--- config.mk ---
export PLATFORM = asap7
export DESIGN_NAME = branch_resolve_unit
export DESIGN_NICKNAME = d
export VERILOG_FILES = /design/src/rtl/branch_resolve_unit.sv
export SDC_FILE = /design/constraint.sdc
export NUM_CORES = 1
export LEC_CHECK = 0
export ABC_AREA = 1
export BUFFER_PORTS_ARGS = -buffer_cell BUFx2_ASAP7_75t_R
export CORE_ASPECT_RATIO = 0.7
export CORE_MARGIN = 2.5
export CORE_UTILIZATION = 40
export CORNER = BC
export DETAILED_ROUTE_END_ITERATION = 6
export GPL_ROUTABILITY_DRIVEN = 0
export PLACE_DENSITY = 0.7
export SLEW_MARGIN = 20
export SYNTH_ARGS = -nofsm -noshare
export SYNTH_HDL_FRONTEND = slang
export SYNTH_SLANG_ARGS = --single-unit
export TNS_END_PERCENT = 30
--- constraint.sdc ---
# times in ps, capacitances in fF
create_clock -name clk -period 611 [get_ports clk]
set_input_delay 122.2 -clock clk [delete_from_list [all_inputs] [get_ports clk]]
set_output_delay 122.2 -clock clk [all_outputs]
set_load 5 [all_outputs]
--- src/rtl/branch_resolve_unit.sv ---
`default_nettype none
// ============================================================================
// Module      : branch_resolve_unit
// Description : Carries fetch-time direction/target predictions through D and
//               E, resolves them against the real outcome in E, drives the
//               redirect/flush controls, trains the PHT and keeps statistics.
// Revision    : 1.0 - initial release
// ============================================================================
module branch_resolve_unit #(
  parameter int XLEN  = 32,
  parameter int IDX_W = 4,
  parameter int CNT_W = 16
) (
  input  logic             clk,
  input  logic             rst_n,
  input  logic             valid_F,
  input  logic [XLEN-1:0]  pc_F,
  input  logic [1:0]       predict_F,
  input  logic [XLEN-1:0]  tgt_pred_F,
  input  logic             stall_D,
  input  logic             flush_D_ext,
  input  logic             branch_E,
  input  logic             jump_E,
  input  logic             take_E,
  input  logic [XLEN-1:0]  tgt_E,
  output logic             mispredict_E,
  output logic [XLEN-1:0]  redirect_pc,
  output logic             flush_D,
  output logic             flush_E,
  output logic             upd_valid,
  output logic             upd_jump,
  output logic             upd_take,
  output logic [IDX_W-1:0] upd_idx,
  output logic [CNT_W-1:0] br_cnt,
  output logic [CNT_W-1:0] mp_cnt
);

  localparam logic [CNT_W-1:0] c_CNT_MAX = '1;
  localparam logic [XLEN-1:0]  c_PC_STEP = XLEN'(4);

  // D stage
  logic             r_valid_D;
  logic [XLEN-1:0]  r_pc_D;
  logic [1:0]       r_pred_D;
  logic [XLEN-1:0]  r_tgt_D;
  // E stage
  logic             r_valid_E;
  logic [XLEN-1:0]  r_pc_E;
  logic [1:0]       r_pred_E;
  logic [XLEN-1:0]  r_tgt_E;

  logic [CNT_W-1:0] r_br_cnt;
  logic [CNT_W-1:0] r_mp_cnt;

  logic             w_res;
  logic             w_act_take;
  logic             w_ptk;
  logic             w_tgt_miss;
  logic             w_mispredict;
  logic             w_upd_valid;
  logic [XLEN-1:0]  w_seq_pc;
  logic             w_unused;

  // Only the direction bit of the counter matters for resolution.
  assign w_unused = r_pred_E[0];

  always_ff @(posedge clk or negedge rst_n) begin
    if (!rst_n) begin
      r_valid_D <= 1'b0;
      r_pc_D    <= '0;
      r_pred_D  <= '0;
      r_tgt_D   <= '0;
      r_valid_E <= 1'b0;
      r_pc_E    <= '0;
      r_pred_E  <= '0;
      r_tgt_E   <= '0;
    end else if (w_mispredict) begin
      // A mispredict kills everything younger, even under a stall.
      r_valid_D <= 1'b0;
      r_valid_E <= 1'b0;
    end else if (!stall_D) begin
      r_valid_D <= valid_F & ~flush_D_ext;
      r_pc_D    <= pc_F;
      r_pred_D  <= predict_F;
      r_tgt_D   <= tgt_pred_F;
      r_valid_E <= r_valid_D;
      r_pc_E    <= r_pc_D;
      r_pred_E  <= r_pred_D;
      r_tgt_E   <= r_tgt_D;
    end
  end

  // take_E only has meaning for conditional branches; a jump is always taken.
  assign w_res        = r_valid_E & (branch_E | jump_E);
  assign w_act_take   = jump_E | (branch_E & take_E);
  assign w_ptk        = r_pred_E[1];
  assign w_tgt_miss   = (r_tgt_E != tgt_E);
  assign w_mispredict = w_res & ((w_ptk != w_act_take) |
                                 (w_ptk & w_act_take & w_tgt_miss));
  assign w_seq_pc     = r_pc_E + c_PC_STEP;
  assign w_upd_valid  = w_res & ~stall_D;

  assign mispredict_E = w_mispredict;
  assign redirect_pc  = w_res ? (w_act_take ? tgt_E : w_seq_pc) : '0;
  assign flush_D      = w_mispredict | flush_D_ext;
  assign flush_E      = w_mispredict;
  assign upd_valid    = w_upd_valid;
  assign upd_jump     = w_res & jump_E;
  assign upd_take     = w_res & w_act_take;
  assign upd_idx      = w_res ? r_pc_E[IDX_W+1:2] : '0;

  always_ff @(posedge clk or negedge rst_n) begin
    if (!rst_n) begin
      r_br_cnt <= '0;
      r_mp_cnt <= '0;
    end else if (w_upd_valid) begin
      if (r_br_cnt != c_CNT_MAX) begin
        r_br_cnt <= r_br_cnt + 1'b1;
      end
      if (w_mispredict && (r_mp_cnt != c_CNT_MAX)) begin
        r_mp_cnt <= r_mp_cnt + 1'b1;
      end
    end
  end

  assign br_cnt = r_br_cnt;
  assign mp_cnt = r_mp_cnt;

endmodule
`default_nettype wire

==> results of run 1 <==
## power breakdown
group | switching, mW | internal [mW] | total (mW) | leakage (nW)
clock network | 0.201 | 0.288 | 0.489 | 6.88
logic | 0.236 | 0.171 | 0.407 | 56.0
registers | 0.0784 | 0.436 | 0.515 | 19.2
## sequential cells by signal, indices dropped and copies added (netlist names)
name	count
r_pc_D	32
r_pred_D	1
r_tgt_D	32
br_cnt	16
r_pc_E	32
r_pred_E	1
r_valid_E	1
mp_cnt	16
r_tgt_E	32
r_valid_D	1
## cell usage after synthesis, drive strengths merged
cell	count
NAND2	101
AND4	2
AND3	7
XNOR2	10
OA21	45
NOR3	5
AOI21	85
OR2	3
AND2	8
OR4	12
BUF	51
AOI22	1
OR5	2
NOR2	128
AO21	46
AND5	1
XOR2	47
TIEHI	1
OA211	1
DFFASRHQN	164
NAND3	23
OAI22	4
INV	78
OAI21	113
## worst max-delay path, delay by kind of cell
kind	cells	cell delay, ps
AO/OA/AOI/OAI	2	122
buffers and inverters	4	146
## layer usage
| layer | share of wire | track usage | routed length, um | vias up |
|---|---|---|---|---|
| M2 | 0.37 | 0.165 | 1250 | 5299 |
| M7 | 0 | 0 | 0 | - |
| M3 | 0.43 | 0.123 | 1440 | 588 |
| M5 | 0.078 | 0.0335 | 262 | 0 |
| M4 | 0.13 | 0.0362 | 423 | 161 |
| M1 | - | - | - | 3542 |
| M6 | 0 | 0 | 0 | 0 |
## metrics by stage
step / instance area (um2) / hold WS, ps
final: 168 / 35.6
after CTS: 168 / 35.0
after global placement: 160 / 36.9
after global routing: 168 / 36.6
after detailed placement: 160 / 37.4
after floorplan: 147 / 35.9
## worst paths after layout
path                       slack [ps]                     from                 endpoint  depth (start not counted)
max in group asynchronous         421                    rst_n    r_pc_E[3]$_DFFE_PN0P_                          2
min                                36  r_tgt_D[31]$_DFFE_PN0P_  r_tgt_E[31]$_DFFE_PN0P_                          1
max                                89                   jump_E          redirect_pc[13]                          6
min reg2reg                        36  r_tgt_D[31]$_DFFE_PN0P_  r_tgt_E[31]$_DFFE_PN0P_                          1
min in group asynchronous          61                    rst_n    mp_cnt[5]$_DFFE_PN0P_                          1
max reg2reg                       222    r_valid_E$_DFFE_PN0P_  r_tgt_D[22]$_DFFE_PN0P_                          8
## layout make-up
class	instances	area [um2]
fill	1750	174
multi-input combinational	644	69.7
sequential	164	62.2
timing repair buffer	188	14.4
tie	164	7.17
clock buffer	19	5.77
inverter	78	3.53
tap	114	3.32
clock inverter	13	2.17
## layout by cell type, fill, tap and decap left out, types with 2 or more instances in the layout
cell type,n
NAND3x1,23
NOR3x1,5
OAI21x1,113
XNOR2x2,10
TIEHIx1,164
OR5x1,2
NAND2x1,100
DFFASRHQNx1,164
OR2x2,3
INVx3,3
CKINVDCx5p33,2
AND4x1,2
BUFx2,177
AOI21x1,85
OAI22x1,4
OR4x1,12
INVx4,2
OA21x2,45
BUFx6f,4
AO21x1,46
AND2x2,8
INVx5,5
NOR2x1,127
BUFx12,2
INVx1,71
XOR2x2,47
INVx2,6
BUFx3,6
BUFx16f,16
AND3x1,6
CKINVDCx6p67,2
## kinds of logic after synthesis
logic type                synth area share
buffers and inverters               0.0559
and+or+nand+nor                      0.200
AOI/OAI and AO/OA                    0.233
xor gates and xnor gates            0.0654
DFF                                  0.445
other                             0.000313
==> impl_metrics.toml, run 1 <==
[synthesis]
ys_ff_latch = 164
syn-cell-area_um2 = 140
synth_area_leaders = "DFFASRHQNx1, OAI21x1, NOR2x1"
syn_avg_cell_area_um2 = 0.149
yosysSeqAreaShare = 0.445
syn_inst = 938
netlist.area_leader.share = 0.445
synth_top_area_cell = "DFFASRHQNx1"
synth_cell_type_count = 32
yosysWarnings = 1

[route]
ant_nets = 0
avgRoutedWirePerCell_um = 2.44
drt_iter0_drc = 182
route.vias.total = 9590
drt-vias-per-instance = 6.93
finalWirelength_um = 3380
drc = 0
drtPass1Iterations = 3

[clock_network]
clock_path_buffers = 2
clock_sinks = 164
cts_tree = "done"
cts_buffers = 17
clk_pin_slew_ps = 12
hold_buffers = 0
cts_setup_buffers = 0
cts_resized = 0
insertion_delay_ps = 61
cts-htree-levels = 4
cts-root-buf = "BUFx8"

[global_route]
grt_pass1_wl_um = 5050
grt_max_degree = 96
gr-total-overflow = 0
grtUsageTotal = 0.0719
grt_pass1_vias = 8658

[timing]
worst_pin_slew_ps = 211
rsz0062_at_grt = "no"
period_share = 0.854
setup_ws_ps = 89.1
slew_violations = 0
fmax_mhz = 1920
finalCriticalPeriod_ps = 522
final.setup.tns_ps = 0
finalClockSkew_ps = 5.24
hold_violations = 0
setup_viol = 0
slew_headroom = 0.341

[setup_path]
crit_path_frequent_cell = "BUFx2"
cp_slowest_cell = "INVx1"
crit_chain = "BUFx2 > INVx2 > AO21x1 > INVx1 > OA211x2 > BUFx2"
cp-start-kind = "primary input"
path_max_fanout = 30
arrival_ps = 400
critPathCaptureType = "output port"
max_stage_delay_ps = 103
required_ps = 489
critPathKind = "primary input to output port"

[placement]
portBuffers = 178
hpwl_um = 2620
dp.cells = 1352
pre_cts_ws_ps = 94.1

[pwr]
pwr_density_cell_mw_per_mm2 = 8380
leakagePower_nw = 82.2
peakVddDrop_v = 0.00272
p_total_mw = 1.41

[finish]
fin_cells = 1384
post-route-util = 0.492
drive_gt1_frac = 0.271
area_delta_synth_final_pct = 20.4
fin_nets = 1363
diodes = 0

[floorplan]
rows = 57
dieHeight_um = 20.6
die-area_um2 = 564
initial_utilization = 0.408
core_area_um2 = 342
ios = 180
die_w_um = 27.3

[run]
maxCapViolations = 0

[hold_path]
hold_path.class = "flip-flop to flip-flop"

[outcome]
status = "finished clean"
Power figures use the tool's default switching activity.
==> run 2, diff against run 1 <==
Settings changed: ABC_AREA 1 to 0, PLACE_DENSITY 0.7 to 0.73.
Clock period 611 ps to 440 ps, I/O delays scaled along.
==> impl_metrics.toml, run 2 <==
[outcome]
status = "finished clean"

[setup_path]
critPathCaptureType = "output port"
rr_endpoint = "r_pc_E[16]$_DFFE_PN0P_"
critPathKind = "flip-flop to output port"
required_ps = 352
cp-start-kind = "flip-flop"
rr_worst_depth = 8
rr_startpoint = "r_tgt_E[11]$_DFFE_PN0P_"
path_max_fanout = 6
critical_path.endpoint = "redirect_pc[31]"
rrSetupSlack_ps = 103
startpoint = "r_pc_E[2]$_DFFE_PN0P_"
arrival_ps = 342

[synthesis]
yosysMostFrequentCell = "DFFASRHQNx1"
netlist.area_leader.share = 0.491
syn_avg_cell_area_um2 = 0.152
yosysWarnings = 1
syn_inst = 833
ys_ff_latch = 164
yosysSeqAreaShare = 0.491
async_reset_ff_frac = 1.00
synth_top_area_cell = "DFFASRHQNx1"
yosys-top-cells-count = "DFFASRHQNx1, AND2x2, AO21x1"
ys.flop_type = "DFFASRHQNx1"
synth_cell_type_count = 29
syn-cell-area_um2 = 127
synth_area_leaders = "DFFASRHQNx1, AND2x2, AO21x1"

[global_route]
grt_pass1_vias = 8099
grtUsageTotal = 0.0729
grt_pass1_wl_um = 4690
grt_max_degree = 77
gr-total-overflow = 0

[pwr]
leakagePower_nw = 79.8
p_total_mw = 1.82
peakVddDrop_v = 0.00389
pwr_density_cell_mw_per_mm2 = 11700

[timing]
setup_viol = 0
period_share = 0.977
fmax_mhz = 2330
slew_headroom = 0.417
final.setup.tns_ps = 0
rsz0062_at_grt = "no"
hold_violations = 0
finalClockSkew_ps = 6.66
fin_hold_ws_ps = 29.0
finalCriticalPeriod_ps = 430
worst_pin_slew_ps = 187
slew_violations = 0

[clock_network]
cts_tree = "done"
clock_path_buffers = 2
clk_pin_slew_ps = 12
cts_buffers = 17
cts-htree-levels = 4
clock_sinks = 164
cts-root-buf = "BUFx4"
insertion_delay_ps = 67

[route]
avgRoutedWirePerCell_um = 2.47
drc = 0
route.vias.total = 9077
finalWirelength_um = 3210
ant_nets = 0
drtPass1Iterations = 6
drt_iter0_drc = 243
drt-vias-per-instance = 6.98

[finish]
fin_cells = 1300
diodes = 0
mostFrequentLayoutCell = "BUFx2"
fin_nets = 1285
final_cell_mix = "BUFx2, DFFASRHQNx1, TIEHIx1"
area_delta_synth_final_pct = 22.4
fill_cells = 1548
drive_gt1_frac = 0.368

[floorplan]
core_area_um2 = 309
dieHeight_um = 19.9
die_w_um = 26.3
die-area_um2 = 522
rows = 54
initial_utilization = 0.409
ios = 180

[hold_path]
hold_path.class = "primary input to async pin"

[placement]
dp.cells = 1254
hpwl_um = 2530
portBuffers = 178

[run]
maxCapViolations = 0
-- run 2: cell types whose count changed in the layout (fill, tap and decap cells not counted), sizes merged, moves of 27 or more --
cell   previous run  this run
INV              87        48
AO21             46        97
OA21             45        18
XOR2             47        15
NAND2           101        17
OR4              12        43
OR3               0        28
NOR2            128        89
AND2              8       103
XNOR2            10        41
OAI21           113        14
-- run 2: cell type report --
type / instances / area [um2] / area share
repair buffers: 210 / 16.3 / 0.105
clock buffers: 22 / 4.20 / 0.0271
multi-input cells: 583 / 59.2 / 0.382
inverters: 39 / 1.71 / 0.0110
tie cells: 164 / 7.17 / 0.0463
clock inverters: 10 / 1.06 / 0.00687
well taps: 108 / 3.15 / 0.0203
flip-flops and latches: 164 / 62.2 / 0.401
-- run 2: worst max-delay path: stages, from the launching register on --
cell and delay (ps):
DFFASRHQNx1 43, OR4x2 41, OR3x2 33, OR4x1 34, OR4x1 35, OR4x1 30, XOR2x2 25, OA21x2 15
BUFx3 17
-- run 2: worst min-delay path by stage --
stage                                      start                       to
after floorplan           br_cnt[15]$_DFFE_PN0P_   br_cnt[15]$_DFFE_PN0P_
after global placement    br_cnt[15]$_DFFE_PN0P_   br_cnt[15]$_DFFE_PN0P_
after detailed placement  br_cnt[15]$_DFFE_PN0P_   br_cnt[15]$_DFFE_PN0P_
after CTS                                pc_F[1]    r_pc_D[1]$_DFFE_PN0P_
after global routing                       rst_n  r_tgt_D[27]$_DFFE_PN0P_
final                                      rst_n  r_tgt_D[27]$_DFFE_PN0P_
-- run 2: metal layers --
layer / track usage / up-vias / routed length (um)
M6: 0 / 0 / 0
M4: 0.0376 / 145 / 369
M3: 0.134 / 569 / 1440
M2: 0.153 / 5025 / 1160
M7: 0 / - / 0
M5: 0.0365 / 0 / 247
M1: - / 3338 / -
-- run 2: where the power goes --
part	switching, mW	internal, mW
clock network	0.226	0.277
registers	0.118	0.623
logic	0.290	0.284
-- run 2: repair_timing --
item	in CTS	in global routing
hold endpoints to repair	0	0
pin swaps	2	4
hold buffers	0	0
setup buffers	4	9
resized for setup	0	1
endpoints found under the setup margin	8	7
-- run 2: cell families after synthesis --
family | after synthesis | synth area share
simple gates | 317 | 0.227
compound gates | 210 | 0.170
flops | 164 | 0.491
buf+inv | 85 | 0.0410
xor+xnor | 56 | 0.0709
other cells | 1 | 0.000345
-- run 2: per-stage QoR --
step                      worst slack [ps]  utilization  instance area, um2
after CTS                            0.136        0.497                 154
after floorplan                       50.4            -                 134
after global routing                 0.108        0.501                 155
after global placement                41.6        0.479                 148
final                                 10.2        0.501                 155
after detailed placement              40.8        0.479                 148
==> run 3, diff against run 2 <==
Settings changed: GPL_TIMING_DRIVEN from default to 0.
==> impl_metrics.toml, run 3 (synthesis results as in run 2) <==
[finish]
final_cell_mix = "BUFx2, DFFASRHQNx1, TIEHIx1"
post-route-util = 0.507
mostFrequentLayoutCell = "BUFx2"
diodes = 0
fin_nets = 1308
final_area_um2 = 157
drive_gt1_frac = 0.381
area_delta_synth_final_pct = 23.9

[timing]
setup_viol = 0
finalCriticalPeriod_ps = 432
slew_violations = 0
slew_headroom = 0.714
period_share = 0.981
fmax_mhz = 2320
rsz0062_at_grt = "yes"
finalClockSkew_ps = 5.69
hold_violations = 0
worst_pin_slew_ps = 91.6

[setup_path]
path_max_fanout = 7
cpLargestDelayFamily = "simple AND/OR/NAND/NOR gates"
critPathKind = "flip-flop to output port"
cp-start-kind = "flip-flop"
cp_num_buf_inv = 2
cp_slowest_cell = "DFFASRHQNx1"
arrival_ps = 344
required_ps = 352
max_stage_delay_ps = 42
crit_path_frequent_cell = "OR4x1"
critPathCaptureType = "output port"
crit_chain = "BUFx6f > OR4x2 > OR3x2 > OR4x1 > OR4x1 > OR4x1 > XOR2x2 > OA21x2 > BUFx2"

[route]
route.vias.total = 9320
finalWirelength_um = 3390
drc = 0
drt_iter0_drc = 203
wl_m2_um = 1240
avgRoutedWirePerCell_um = 2.56
dr_wl_m3_um = 1420
drtPass1Iterations = 4
m4_length_um = 422
ant_nets = 0
drt-vias-per-instance = 7.04

[clock_network]
cts_buffers = 17
cts-root-buf = "BUFx4"
cts_tree = "done"
clock_sinks = 164
insertion_delay_ps = 66
hold_buffers = 0
clock_path_buffers = 2
clk_pin_slew_ps = 12
cts-htree-levels = 4

[pwr]
combPwrFrac = 0.315
p_sw_mw = 0.642
peakVddDrop_v = 0.00413
power_frac_clock = 0.283
internal-power_mw = 1.20
leakagePower_nw = 81.2
swShare = 0.348
p_total_mw = 1.84
pwr_density_cell_mw_per_mm2 = 11700
seqPwrFrac = 0.403

[placement]
place_area_um2 = 151
hpwl_um = 2750
portBuffers = 177

[global_route]
grt_pass1_wl_um = 5000
gr-total-overflow = 0
grt_pass1_vias = 8394
grtUsageTotal = 0.0782
grt_max_degree = 53

[run]
maxCapViolations = 0

[floorplan]
die-area_um2 = 522
core_area_um2 = 309
rows = 54
initial_utilization = 0.409
die_w_um = 26.3
dieHeight_um = 19.9
ios = 180

[hold_path]
hold_path.class = "primary input to async pin"

[outcome]
status = "finished clean"
-- run 3: cell types whose count changed in the layout (fill, tap and decap cells not counted), sizes merged --
cell     before  now
CKINVDC       1    0
BUF         232  256
-- run 3: timing repair --
| action | CTS | global route |
|---|---|---|
| pin swaps | 4 | 3 |
| setup buffers | 5 | 3 |
| gates resized for setup | 1 | 10 |
| endpoints found under the setup margin | 10 | 6 |
-- run 3: routing by layer --
metal  track usage  up-vias
M2           0.172     5109
M3           0.134      646
M4          0.0373      179
M7               0        -
M1               -     3384
M5          0.0452        2
M6               0        0
-- run 3: path summary, 6_finish.rpt --
kind / startpoint / slack (ps) / end / cells past startpoint
min in group clk: pc_F[31] / 33 / r_pc_D[31]$_DFFE_PN0P_ / 2
worst max-delay path: r_pc_E[2]$_DFFE_PN0P_ / 8 / redirect_pc[31] / 9
max in group asynchronous: rst_n / 303 / mp_cnt[2]$_DFFE_PN0P_ / 3
worst min-delay path: rst_n / 30 / r_tgt_D[26]$_DFFE_PN0P_ / 1
worst min register to register: br_cnt[15]$_DFFE_PN0P_ / 41 / br_cnt[15]$_DFFE_PN0P_ / 1
worst max register to register: r_tgt_E[11]$_DFFE_PN0P_ / 114 / r_pc_D[3]$_DFFE_PN0P_ / 9
-- run 3: final cells by class --
cell class | count | area (um2)
Tap cell | 108 | 3.15
Fill cell | 1607 | 152
Clock inverter | 9 | 0.802
Buffer | 45 | 3.47
Inverter | 39 | 1.71
Clock buffer | 23 | 4.43
Sequential cell | 164 | 62.2
Tie cell | 164 | 7.17
Timing Repair Buffer | 188 | 14.7
Multi-Input combinational cell | 583 | 59.3
-- run 3: through the flow --
stage	hold WS (ps)	TNS [ps]	setup WS, ps	instances
2_1_floorplan	37.9	0	50.4	996
3_3_place_gp	39.6	0	17.0	1281
3_5_place_dp	40.0	0	16.2	1284
4_1_cts	26.2	0	1.60	1321
5_1_grt	25.4	-3.24	-1.74	1323
6_report	29.8	0	8.47	1323
-- run 3: worst register-to-register path, stage delays in order (launching register included) --
cell and delay (ps):
DFFASRHQNx1 51, AND2x2 24, OR4x1 26, OR5x1 33
OR5x2 49, AOI21x1 26, BUFx2 35, BUFx2 39
NOR2x1 18, AO21x1 18
-- run 3: power by group through the flow --
stage	logic, mW	registers (mW)	clock network (mW)
5_1_grt	0.606	0.750	0.544
3_3_place_gp	0.563	0.756	0
2_1_floorplan	0.450	0.737	0
3_5_place_dp	0.572	0.753	0
4_1_cts	0.576	0.743	0.526
6_report	0.580	0.742	0.521
